--- src/rtl/demux_route4_if.sv ---
// Producer/consumer bundle for the 1-to-4 registered demux: one input stream
// fanning out to four independent lane handshakes.
interface demux_route4_if #(
  parameter int WIDTH = 8,
  parameter int CNT_W = 8
);
  logic [WIDTH-1:0]   in;
  logic [1:0]         s;
  logic               in_valid;
  logic               in_ready;
  logic [4*WIDTH-1:0] op;
  logic [3:0]         op_valid;
  logic [3:0]         op_ready;
  logic [3:0]         full;
  logic [4*CNT_W-1:0] lane_cnt;

  modport master (
    output in, s, in_valid, op_ready,
    input  in_ready, op, op_valid, full, lane_cnt
  );

  modport slave (
    input  in, s, in_valid, op_ready,
    output in_ready, op, op_valid, full, lane_cnt
  );
endinterface

--- src/rtl/demux_route4.sv ---
// Registered 1-to-4 demux: each accepted word lands in the FIFO of lane s,
// and every lane drains through its own valid/ready handshake.
module demux_route4_lane #(
  parameter int WIDTH = 8,
  parameter int DEPTH = 2,
  parameter int CNT_W = 8
) (
  input  logic             clk,
  input  logic             rst,
  input  logic             push,
  input  logic [WIDTH-1:0] data,
  input  logic             ready,
  output logic [WIDTH-1:0] op,
  output logic             valid,
  output logic             full,
  output logic [CNT_W-1:0] cnt
);
  localparam int AW = $clog2(DEPTH);

  // Extra MSB on each pointer distinguishes full from empty exactly.
  logic [AW:0]      wptr, rptr;
  logic [WIDTH-1:0] mem [DEPTH];
  logic             pop;

  assign valid = (wptr != rptr);
  assign full  = (wptr[AW] != rptr[AW]) && (wptr[AW-1:0] == rptr[AW-1:0]);
  assign pop   = valid && ready;
  assign op    = valid ? mem[rptr[AW-1:0]] : '0;

  always_ff @(posedge clk) begin
    if (!rst) begin
      wptr <= '0;
      rptr <= '0;
      cnt  <= '0;
    end else begin
      if (push) begin
        wptr <= wptr + 1'b1;
        if (cnt != '1) cnt <= cnt + 1'b1;
      end
      if (pop) rptr <= rptr + 1'b1;
    end
  end

  // Storage needs no reset: nothing is visible until the pointers advance.
  always_ff @(posedge clk) begin
    if (rst && push) mem[wptr[AW-1:0]] <= data;
  end
endmodule

module demux_route4 #(
  parameter int WIDTH = 8,
  parameter int DEPTH = 2,
  parameter int CNT_W = 8
) (
  input  logic           clk,
  input  logic           rst,
  demux_route4_if.slave  bus
);
  logic [3:0]            full_w;
  logic [3:0]            valid_w;
  logic [3:0]            push_w;
  logic [3:0][WIDTH-1:0] op_w;
  logic [3:0][CNT_W-1:0] cnt_w;

  // A full lane refuses input even if it pops this cycle: no pass-through.
  assign bus.in_ready = ~full_w[bus.s];

  for (genvar k = 0; k < 4; k++) begin : g_lane
    assign push_w[k] = bus.in_valid && !full_w[k] && (bus.s == 2'(k));

    demux_route4_lane #(
      .WIDTH(WIDTH),
      .DEPTH(DEPTH),
      .CNT_W(CNT_W)
    ) u_lane (
      .clk   (clk),
      .rst   (rst),
      .push  (push_w[k]),
      .data  (bus.in),
      .ready (bus.op_ready[k]),
      .op    (op_w[k]),
      .valid (valid_w[k]),
      .full  (full_w[k]),
      .cnt   (cnt_w[k])
    );
  end

  assign bus.op       = op_w;
  assign bus.op_valid = valid_w;
  assign bus.full     = full_w;
  assign bus.lane_cnt = cnt_w;
endmodule

--- src/flat_wrapper.sv ---
// flat-port wrapper written by rule: the top's interface ports become plain ports
module demux_route4_flat 
#(
  parameter int WIDTH = 8,
  parameter int DEPTH = 2,
  parameter int CNT_W = 8
)
  (clk, rst, bus_in, bus_s, bus_in_valid, bus_op_ready, bus_in_ready, bus_op, bus_op_valid, bus_full, bus_lane_cnt);
  demux_route4_if #(.WIDTH(WIDTH), .CNT_W(CNT_W)) bus_i ();
  input  logic clk;
  input  logic rst;
  input wire logic [$bits(bus_i.in)-1:0] bus_in;
  input wire logic [$bits(bus_i.s)-1:0] bus_s;
  input wire logic [$bits(bus_i.in_valid)-1:0] bus_in_valid;
  input wire logic [$bits(bus_i.op_ready)-1:0] bus_op_ready;
  output wire logic [$bits(bus_i.in_ready)-1:0] bus_in_ready;
  output wire logic [$bits(bus_i.op)-1:0] bus_op;
  output wire logic [$bits(bus_i.op_valid)-1:0] bus_op_valid;
  output wire logic [$bits(bus_i.full)-1:0] bus_full;
  output wire logic [$bits(bus_i.lane_cnt)-1:0] bus_lane_cnt;
  assign bus_i.in = bus_in;
  assign bus_i.s = bus_s;
  assign bus_i.in_valid = bus_in_valid;
  assign bus_i.op_ready = bus_op_ready;
  assign bus_in_ready = bus_i.in_ready;
  assign bus_op = bus_i.op;
  assign bus_op_valid = bus_i.op_valid;
  assign bus_full = bus_i.full;
  assign bus_lane_cnt = bus_i.lane_cnt;
  demux_route4 #(.WIDTH(WIDTH), .DEPTH(DEPTH), .CNT_W(CNT_W)) u_core (.clk(clk), .rst(rst), .bus(bus_i));
endmodule
--- config.mk ---
export PLATFORM = asap7
export DESIGN_NAME = demux_route4_flat
export DESIGN_NICKNAME = d
export VERILOG_FILES = /design/src/rtl/demux_route4_if.sv /design/src/rtl/demux_route4.sv /design/src/flat_wrapper.sv
export SDC_FILE = /design/constraint.sdc
export NUM_CORES = 1
export LEC_CHECK = 0
export BUFFER_PORTS_ARGS = -buffer_cell BUFx4_ASAP7_75t_R
export CAP_MARGIN = 30
export CORE_UTILIZATION = 63
export CORNER = BC
export DETAILED_ROUTE_END_ITERATION = 12
export PLACE_DENSITY = 0.87
export SYNTH_ARGS = -nofsm -noshare
export SYNTH_HDL_FRONTEND = slang
export SYNTH_SLANG_ARGS = --single-unit
--- constraint.sdc ---
# times in ps, capacitances in fF
create_clock -name clk -period 455 [get_ports clk]
set_input_delay 22.75 -clock clk [delete_from_list [all_inputs] [get_ports clk]]
set_output_delay 22.75 -clock clk [all_outputs]
set_load 0.5 [all_outputs]
Word-level counts from Yosys, hierarchy flattened
Memory sizes are Yosys's and may differ from the RTL's. A register that Yosys moved wholly into a read port is not among the register bits.
Cells that the tools add are included.
Widths: inputs -> output; s select.
Storage, ports and cells
  bits in writable memories: 64
  input bits: 17
  logic and storage cells: 100
  memories: 4
  register bits after elaboration: 48
Operators by class
  reduce and logical (&&, ||, !) cells: 29
  magnitude comparators: 1
  add/sub/neg operators: 12
  bitwise logic cells: 1
  equality and inequality tests: 19
  multiplexer cells: 22
Memories
  u_core.g_lane[0].u_lane.mem: depth 2, bits a word 8, rd ports 1, clocked after Yosys merged registers in 1, wr ports 1, line demux_route4.sv:22  | logic [WIDTH-1:0] mem [DEPTH];
  u_core.g_lane[1].u_lane.mem: depth 2, bits a word 8, rd ports 1, clocked after Yosys merged registers in 1, wr ports 1, line demux_route4.sv:22
  u_core.g_lane[2].u_lane.mem: depth 2, bits a word 8, rd ports 1, clocked after Yosys merged registers in 1, wr ports 1, line demux_route4.sv:22
  u_core.g_lane[3].u_lane.mem: depth 2, bits a word 8, rd ports 1, clocked after Yosys merged registers in 1, wr ports 1, line demux_route4.sv:22
Operator list (count)
  $add 8x1->8 const B: 4
  $mux 8: 4
  $ne 8x8->1 const B: 4
  $logic_and 1x1->1: 20
  $mux 1: 17
  $add 2x1->2 const B: 8
  $ne 2x2->1: 4
  $reduce_and 2->1: 4
  $eq 1x1->1: 4
  $eq 2x2->1 const B: 2
  $logic_not 1->1: 4
  $ne 1x1->1: 4
  $lt 2x3->1 const B: 1
  $bmux 1 s2: 1
  $eq 2x1->1 const B: 1
  $logic_not 2->1: 1
  $not 1->1: 1

Depth between registers and ports, before layout
Gate-level depths: netlist of run 1.
  word-level depth: 8
  gate-level depth with buffers: 7
  depth with buffers taken out: 4

By module
A second synthesis of run 1 with hierarchy kept.
Second synthesis, totals
  cell total of the unflattened synthesis: 655
  area total of the unflattened synthesis: 82.887 um2
Modules (own cells, without submodules)
  demux_route4_lane: area an instance 20.427 um2, instances 4, cells each 160
  demux_route4: area an instance 1.181 um2, instances 1, cells each 15

Least setup slack after synthesis of run 1
OpenSTA, ideal clock, no wires.
  path type: register to output
  start point: register u_core.g_lane[1].u_lane.wptr[1]
  end point: output bus_in_ready
  data required time: 432.2 ps
  cell stages (with the launch flop): 5
  path slack: 250.8 ps
  path buffers: 1
  arrival: 181.4 ps
  path through: DFFHQNx1 -> XOR2x2 -> AOI211x1 -> BUFx3 -> OR4x2
Between the ends
  word-level cells in the longest chain between the ends: 5
Ends and longest elaborated chain
  start: declaration: line demux_route4.sv:21  | logic [AW:0] wptr, rptr;
  start signal: assignment: line demux_route4.sv:37  | wptr <= wptr + 1'b1;
  $ne 1x1->1: line demux_route4.sv:26  | assign full = (wptr[AW] != rptr[AW]) && (wptr[AW-1:0] == rptr[AW-1:0]);
  $logic_and 1x1->1: line demux_route4.sv:26
  $bmux 1 s2: line demux_route4.sv:66  | assign bus.in_ready = ~full_w[bus.s];
  $mux 1 (not written as such): line demux_route4.sv:66
  $not 1->1: line demux_route4.sv:66
  end: declaration: line flat_wrapper.sv:16  | output wire logic [$bits(bus_i.in_ready)-1:0] bus_in_ready;
No other way between the ends. The select of a mux whose other input is x is not followed.

Worst setup path after layout of run 1
  start point: register u_core.g_lane[1].u_lane.wptr[0]
  end point: output bus_in_ready
Between the ends
  word-level cells in the longest chain between the ends: 5
Ends and longest elaborated chain (line)
  $eq 1x1->1: demux_route4.sv:26
  $logic_and 1x1->1: demux_route4.sv:26
  $bmux 1 s2: demux_route4.sv:66
  $mux 1 (not written as such): demux_route4.sv:66
  $not 1->1: demux_route4.sv:66
No other way between the ends. The select of a mux whose other input is x is not followed.

==> metrics, run 1 <==
status completed; hold_ws 3.68 ps; Syn Inst Count 678; post-synthesis average cell area approximately 0.13 um2; DR vias ~6400; Final Hold Viols 0; CP Launch Type flip-flop; top cell type's share of synthesized area between 30% and 40%; Synth async-reset ratio 0%; first-pass GRT wire length 2.68 mm; Max transition margin 45.2%; GRT Overall Usage between 10 and 15%; post-cts gate resize count 0; Ports 90; fin crit period ~320 ps; Clock Skew around 3.7 ps; synth top area cells DFFHQNx1 (40%), AO21x1 (7.9%), AND3x1 (7.1%); Tightest Hold Check Type input pin to flip-flop; synthesized net count 695; grt ovf 0; number of max-cap violations 0; number of synthesis warnings 1; die width roughly 14 um; Worst IR Drop VDD a little under 5 mV; DIE AREA about 190 um2; WS Path Type flip-flop to output port; Rows between 40 and 50; sequential area share after synthesis about two fifths; Skew-Pair Late Insertion Delay just over 60 ps; number of global-route vias before repair 5881; drt first pass iters 3; Detailed Route Iter0 Violations 183; Commonest cells post-synth DFFHQNx1 (116), INVx1 (92), AO21x1 (77), AND3x1 (69), OA211x2 (50); Setup TNS Final 0 ps; WL M4 about 200 um; Die H about 14 um; count of different cell masters after synthesis 28; Most used DFF post-synth DFFHQNx1; Hold Startpoint bus_in[2]; wire length per cell between 1.5 and 2 um; # diodes 0; DRT antenna net count 0; core area between 100 and 150 um2; port bufs between 80 and 90; Routed WL approximately 1.7 mm; CTS tree done; P&R area growth vs syn 17.9%; Initial Util between 60% and 70%; Power, Total 1240 uW; Num CTS Buffers 17; Reg clk slew, reported paths approximately 11 ps; post-synthesis instance area between 80 and 90 um2; DPL Wire Length 1.17 mm; crit path DAT approximately 290 ps; count leader, synth DFFHQNx1; Via density between 7 and 8; Setup crit end kind output port; DP Worst Slack roughly 200 ps; final net count about 800; Post-CTS Setup Repair Bufs 0; clock sinks between 100 and 150; routability cong. approximately 0.53; Critical Path Start u_core.g_lane[1].u_lane.wptr[0]; Worst-Margin Slew ~180 ps; # hold bufs at CTS 21; R2R Path Start u_core.g_lane[1].u_lane.wptr[0]; share of cells above drive strength 1 34.1%; M2 wire length approximately 610 um; WL M3 between 800 and 900 um; Final Cycle Share 69.5%; setup violators final 0; Synth area leader DFFHQNx1; Slew Viols, Final 0; H-tree depth 4; Post-route DRC 0; Critical Path RT between 400 and 500 ps; leakage dissipation between 0.06 and 0.07 uW; RSZ-0062 raised after global routing false; Max FO, Critical Path 19; fmax ~3200 MHz; largest net degree at the start of global routing 48; Root Driver BUFx4; flops & latches, synth between 100 and 150; fin worst setup slack ~140 ps; PwrDens around 12000 mW/mm2; maximum clock path buffer count 2
## registers in the layout (all words and copies together), names as in the netlist, named ones only
register                   cells
u_core.g_lane.u_lane.mem      64
u_core.g_lane.u_lane.rptr      8
u_core.g_lane.u_lane.wptr      8
u_core.g_lane.u_lane.cnt      32
## worst paths after layout
check,end,slack (ps),cells past startpoint
worst max-delay path,bus_in_ready,139,4
worst min-delay path,u_core.g_lane[2].u_lane.mem[1][2],4,4
worst max register to register,u_core.g_lane[1].u_lane.mem[1][0],202,4
worst min register to register,u_core.g_lane[3].u_lane.cnt[7],39,1
## placed cells by master (no fill, tap or decap), drive strengths merged
master	count
AND2	21
AND3	69
AND4	5
AND5	6
AO21	77
AO211	3
AO31	2
AO32	1
AOI21	6
AOI211	10
BUF	146
DFFHQN	116
INV	93
NAND2	45
NOR2	30
NOR3	10
OA21	14
OA211	50
OA31	2
OAI21	15
OR2	6
OR3	15
OR4	14
OR5	3
XNOR2	14
XOR2	6
## critical path, cell delays in order (launching register included)
cell	delay, ps
DFFHQNx1	56
XNOR2x2	34
AOI211x1	72
OR4x2	50
BUFx4	20
## cell type report
class                           count  area [um2]
Clock inverter                      1      0.0729
Sequential cell                   116        33.8
Inverter                           92        4.02
Fill cell                         626        30.5
Multi-Input combinational cell    424        44.0
Tap cell                           84        2.45
Timing Repair Buffer              117        11.1
Clock buffer                       29        4.99
## through the flow
stage,instances,utilization (%),area [um2]
after floorplan,678,-,85.3
after global placement,806,71.3,93.5
after detailed placement,806,71.3,93.5
after CTS,857,76.4,100
after global routing,863,76.7,101
final,863,76.7,101
## report_power, final
part	internal [uW]	leakage (uW)	switching, uW
clock	293	0.00459	156
combinational	154	0.0414	109
sequential	481	0.0187	47.4
total	929	0.0648	312
## routing by layer
metal	up-vias	global-route usage [%]	part of all wire, %
M1	2493	-	-
M2	3357	24.8	36
M3	429	22.3	48
M4	74	4.11	12
M5	0	3.66	3.1
M6	0	0	0
M7	-	0	0
## cells by family (layout without fill, tap and decap cells)
| family | after synthesis | after routing | synth area share (%) |
|---|---|---|---|
| xor gates and xnor gates | 20 | 20 | 3.76 |
| DFF | 116 | 116 | 39.7 |
| buffers and inverters | 138 | 239 | 8.72 |
| and+or+nand+nor | 224 | 224 | 24.5 |
| AOI/OAI and AO/OA | 180 | 180 | 23.4 |
No activity file was read; power rests on OpenSTA's default activity.
==> inputs of run 2 (changes only) <==
--- a/config.mk
+++ b/config.mk
@@ -7,10 +7,10 @@
 export LEC_CHECK = 0
 export BUFFER_PORTS_ARGS = -buffer_cell BUFx4_ASAP7_75t_R
 export CAP_MARGIN = 30
-export CORE_UTILIZATION = 63
+export CORE_UTILIZATION = 53
 export CORNER = BC
 export DETAILED_ROUTE_END_ITERATION = 12
-export PLACE_DENSITY = 0.87
+export PLACE_DENSITY = 0.79
 export SYNTH_ARGS = -nofsm -noshare
 export SYNTH_HDL_FRONTEND = slang
 export SYNTH_SLANG_ARGS = --single-unit
==> constraint.sdc (replaced) <==
# times in ps, capacitances in fF
create_clock -name clk -period 274 [get_ports clk]
set_input_delay 13.7 -clock clk [delete_from_list [all_inputs] [get_ports clk]]
set_output_delay 13.7 -clock clk [all_outputs]
set_load 0.5 [all_outputs]
==> run 2 against run 1 <==
Net effect:
- flip-flop and latch count unchanged
- cell area up 2.2%
- cell count up 2.1%
- die area up 16%
- non-clock buffer count up 8
- critical path type unchanged
- largest cell class unchanged
- highest routed layer unchanged
==> metrics, run 2 (synthesis gave the netlist of run 1 again) <==
largest net degree at the start of global routing 48; Routed WL 1.72 mm; Critical Path RT ~260 ps; Worst-Margin Slew between 100 and 150 ps; fmax between 3000 and 4000 MHz; Max transition margin about two thirds; WS Path Type flip-flop to output port; DPL Wire Length 1.20 mm; Slew Viols, Final 0; Final Hold Viols 0; fin worst setup slack ~18 ps; drt first pass iters 3; Int Pwr around 1700 uW; fin crit period 256 ps; H-tree depth 4; Clock Skew roughly 3.3 ps; RSZ-0062 raised after global routing false; Detailed Route Iter0 Violations 145; most frequent cells in the layout DFFHQNx1 (116), INVx1 (92), BUFx4 (90); clock sinks roughly 120; Rows between 40 and 50; die width ~15 um; core area about 160 um2; first-pass GRT wire length roughly 2.8 mm; number of global-route vias before repair between 6000 and 7000; Post-CTS Setup Repair Bufs 0; Skew-Pair Late Insertion Delay between 60 and 70 ps; port bufs 89; Setup TNS Final 0 ps; Num CTS Buffers 17; Die H ~15 um; GRT Overall Usage 9.99%; leakage dissipation roughly 0.067 uW; Final Cycle Share 93.3%; CP Launch Type flip-flop; CTS tree done; critical path's slowest cell DFFHQNx1; DRT antenna net count 0; Setup crit end kind output port; share of power burned in registers about two fifths; Tightest Hold Check Type input pin to flip-flop; wire length per cell around 2 um; most common cell after layout, fill and taps aside DFFHQNx1; sequence of cells on the critical path XNOR2x2 > AOI211x1 > OR4x2 > BUFx4; Critical Path Start u_core.g_lane[1].u_lane.wptr[0]; Reg clk slew, reported paths ~11 ps; Ports 90; switching share of power between 20% and 30%; hold_ws 1.21 ps; instance area after placement 94.0 um2; Reg-to-Reg End u_core.g_lane[2].u_lane.mem[1][6]; Logic pwr share between 10% and 20%; Net Sw Power 553 uW; crit path DAT ~240 ps; R2R Path Start u_core.g_lane[2].u_lane.wptr[1]; maximum clock path buffer count 2; # diodes 0; cells on worst reg2reg path 5; post-route cell area 103 um2; Root Driver BUFx4; clock share of power 41.1%; Post-route DRC 0; status completed; grt ovf 0; DIE AREA between 200 and 250 um2; Initial Util between 50% and 60%; number of max-cap violations 0; CP max stage delay 56 ps; R2R setup slack 68 ps; post-cts gate resize count 0; Largest register FFs between 60 and 70; CP endpoint bus_in_ready; Via density around 7; final net count 793; share of cells above drive strength 1 35.0%; PwrDens roughly 22000 mW/mm2; Worst IR Drop VDD about 5.9 mV; P&R area growth vs syn 20.5%; DP Worst Slack 70.7 ps; routability cong. ~0.56; Max FO, Critical Path 7; DR vias approximately 6300; setup violators final 0
-- run 2: cell count changes in the layout (fill, tap and decap cells not counted), sizes merged --
cell,delta
BUF,+5
INV,+5
-- run 2: final cells by class --
| type | instances | area, um2 |
|---|---|---|
| inverters | 92 | 4.02 |
| fillers | 800 | 54.2 |
| clock buffers | 26 | 5.93 |
| repair buffers | 125 | 11.8 |
| multi-input cells | 424 | 44.0 |
| clock inverters | 6 | 0.496 |
| well taps | 92 | 2.68 |
| flip-flops and latches | 116 | 33.8 |
-- run 2: metal layers --
metal | vias to the layer above | global-route usage, % | wire, um
M1 | 2511 | - | -
M2 | 3339 | 20.9 | 619
M3 | 355 | 20.7 | 857
M4 | 64 | 4.32 | 197
M5 | 0 | 2.64 | 46
M6 | 0 | 0 | 0
M7 | - | 0 | 0
-- run 2: per-stage QoR --
step / power, uW / cells / utilization, %
5_1_grt: 2290 / 881 / 65.5
3_5_place_dp: 1320 / 817 / 59.9
4_1_cts: 2240 / 878 / 65.3
2_1_floorplan: 1210 / 678 / -
3_3_place_gp: 1320 / 817 / 59.9
6_report: 2240 / 881 / 65.5
-- run 2: repair_timing --
item	4_1_cts	5_1_grt
setup endpoints to repair	0	0
hold endpoints to repair	94	4
hold buffers	29	3
-- run 2: worst min-delay path by stage --
stage                                               from                                 to  slack, ps  cells after the start
final                                           bus_s[1]     u_core.g_lane[1].u_lane.cnt[2]          1                      3
after floorplan                                bus_in[0]  u_core.g_lane[0].u_lane.mem[0][0]         17                      1
after detailed placement  u_core.g_lane[3].u_lane.cnt[7]     u_core.g_lane[3].u_lane.cnt[7]         39                      1
after global routing                            bus_s[1]     u_core.g_lane[1].u_lane.cnt[2]        0.4                      3
after CTS                                bus_op_ready[1]                          flip-flop        0.1                      4
after global placement    u_core.g_lane[3].u_lane.cnt[7]     u_core.g_lane[3].u_lane.cnt[7]         39                      1
-- run 2: power by group through the flow --
| stage | logic (uW) | clock network, uW | registers, uW |
|---|---|---|---|
| 4_1_cts | 440 | 922 | 877 |
| 3_3_place_gp | 423 | 0 | 893 |
| 5_1_grt | 461 | 945 | 882 |
| 3_5_place_dp | 428 | 0 | 895 |
| 2_1_floorplan | 344 | 0 | 870 |
| 6_report | 440 | 919 | 876 |
-- run 2: worst max-delay path: cells and delay by family (launching register included) --
family,cells,cell delay [ps]
AND/OR/NAND/NOR,1,38
flip-flops,1,56
buffers and inverters,1,19
AO/OA/AOI/OAI,1,33
XOR/XNOR,1,35
==> inputs of run 3 (changes only) <==
--- a/config.mk
+++ b/config.mk
@@ -10,7 +10,7 @@
 export CORE_UTILIZATION = 53
 export CORNER = BC
 export DETAILED_ROUTE_END_ITERATION = 12
-export PLACE_DENSITY = 0.79
+export PLACE_DENSITY = 0.82
 export SYNTH_ARGS = -nofsm -noshare
 export SYNTH_HDL_FRONTEND = slang
 export SYNTH_SLANG_ARGS = --single-unit
==> run 3 against run 2 <==
Net effect:
- sequential share of layout area about the same
- sequential power about the same
- global-route usage about the same
- first-iteration DRC count decreased by 23%
- flip-flop and latch count unchanged
- combinational power is essentially flat
- worst setup slack worse by 10 ps
- critical path type unchanged
- critical endpoint unchanged
- largest power group unchanged
- highest routed layer unchanged
==> metrics, run 3 (synthesis gave the netlist of run 1 again) <==
first-pass GRT wire length 2.78 mm; final net count between 700 and 800; maximum clock path buffer count 2; status completed; Slew Viols, Final 0; # diodes 0; Detailed Route Iter0 Violations 112; Die H roughly 15 um; share of power burned in registers 39.8%; RSZ-0062 raised after global routing false; largest net degree at the start of global routing 21; DP Worst Slack approximately 67 ps; Worst-Margin Slew 104 ps; Setup crit end kind output port; DRT antenna net count 0; DR vias 6427; fin worst setup slack around 8.2 ps; instance area after placement 94.1 um2; die width roughly 15 um; Num CTS Buffers 17; Routed WL between 1.5 and 2 mm; Int Pwr around 1700 uW; setup violators final 0; Initial Util 54.3%; H-tree depth 4; number of global-route vias before repair approximately 5900; DPL Wire Length ~1.2 mm; crit path DAT roughly 250 ps; # fillers 768; P&R area growth vs syn 20.4%; routability cong. around 0.55; grt ovf 0; most common cell after layout, fill and taps aside DFFHQNx1; Reg clk slew, reported paths between 10 and 15 ps; Setup TNS Final 0 ps; leakage dissipation 0.0666 uW; Storage cell area roughly 34 um2; Worst IR Drop VDD ~6.6 mV; cells on worst reg2reg path 4; fin crit period approximately 270 ps; GRT Overall Usage between 10% and 20%; Logic pwr share 20.1%; wire length per cell 1.97 um; core area roughly 160 um2; Max FO, Critical Path 8; Root Driver BUFx4; CTS tree done; share of cells above drive strength 1 approximately a third; Skew-Pair Late Insertion Delay just over 60 ps; WS Path Type flip-flop to output port; hold path depth 4; DIE AREA ~220 um2; Ports 90; Final Hold Viols 0; port bufs 89; area of the multi-input gates approximately 44 um2; Via density 7.28; post-route cell area between 100 and 150 um2; switching share of power around a quarter; drt first pass iters 4; CP Launch Type flip-flop; number of max-cap violations 0; clock sinks around 120; most frequent cells in the layout DFFHQNx1 (116), INVx1 (92), BUFx4 (90); Final Cycle Share 97.0%; Clock Skew between 3 and 4 ps; Rows 46; Tightest Hold Check Type input pin to flip-flop; Critical Path RT 260 ps; Net Sw Power around 550 uW; Max transition margin 67.5%; Post-route DRC 0; fmax approximately 3800 MHz; Largest register FFs 64; PwrDens around 21000 mW/mm2; clock share of power 40.1%; post-cts gate resize count 0
[run 3: per-stage QoR]
stage               instances  hold slack [ps]  total power, uW  util (%)
floorplan                 678             17.3             1210         -
global placement          818             38.5             1320      59.9
detailed placement        818             38.4             1320      59.9
CTS                       882            0.460             2210      65.4
global route              883            0.180             2250      65.4
finish                    883             2.08             2200      65.4
[run 3: power groups by stage]
stage          combinational (uW)  sequential (uW)  clock, uW
2_1_floorplan                 344              870          0
3_3_place_gp                  422              894          0
3_5_place_dp                  429              896          0
4_1_cts                       443              877        887
5_1_grt                       463              882        910
6_report                      442              877        883
[run 3: path summary, 6_finish.rpt]
kind                              startpoint                                 to  slack (ps)
max          u_core.g_lane[1].u_lane.wptr[0]                       bus_in_ready           8
min                          bus_op_ready[2]                          flip-flop           2
max reg2reg  u_core.g_lane[1].u_lane.wptr[0]  u_core.g_lane[1].u_lane.mem[1][3]          68
min reg2reg   u_core.g_lane[3].u_lane.cnt[7]     u_core.g_lane[3].u_lane.cnt[7]          39
[run 3: what timing repair did]
action	in CTS	in global routing
setup endpoints to repair	0	1
setup buffers	0	0
hold buffers	32	1
endpoints found under the hold margin	92	2
[run 3: per-layer routing]
metal / wire, um / vias up / GRT usage (%) / part of all wire [%]
M1: - / 2515 / - / -
M2: 645 / 3449 / 22.3 / 37
M3: 848 / 399 / 19.9 / 49
M4: 196 / 64 / 3.93 / 11
M5: 45 / 0 / 2.73 / 2.6
M6: 0 / 0 / 0 / 0
M7: 0 / - / 0 / 0
[run 3: cell type report]
class / instances / share of cell area, %
Inverter: 92 / 3.92
Clock buffer: 25 / 5.47
Multi-Input combinational cell: 424 / 42.9
Clock inverter: 7 / 0.554
Timing Repair Buffer: 127 / 11.6
Sequential cell: 116 / 33.0
Tap cell: 92 / 2.61
[run 3: worst max-delay path: stages, from the launching register on]
cell	delay (ps)
DFFHQNx1	56
XNOR2x2	35
AOI211x1	39
OR4x2	41
BUFx4	19
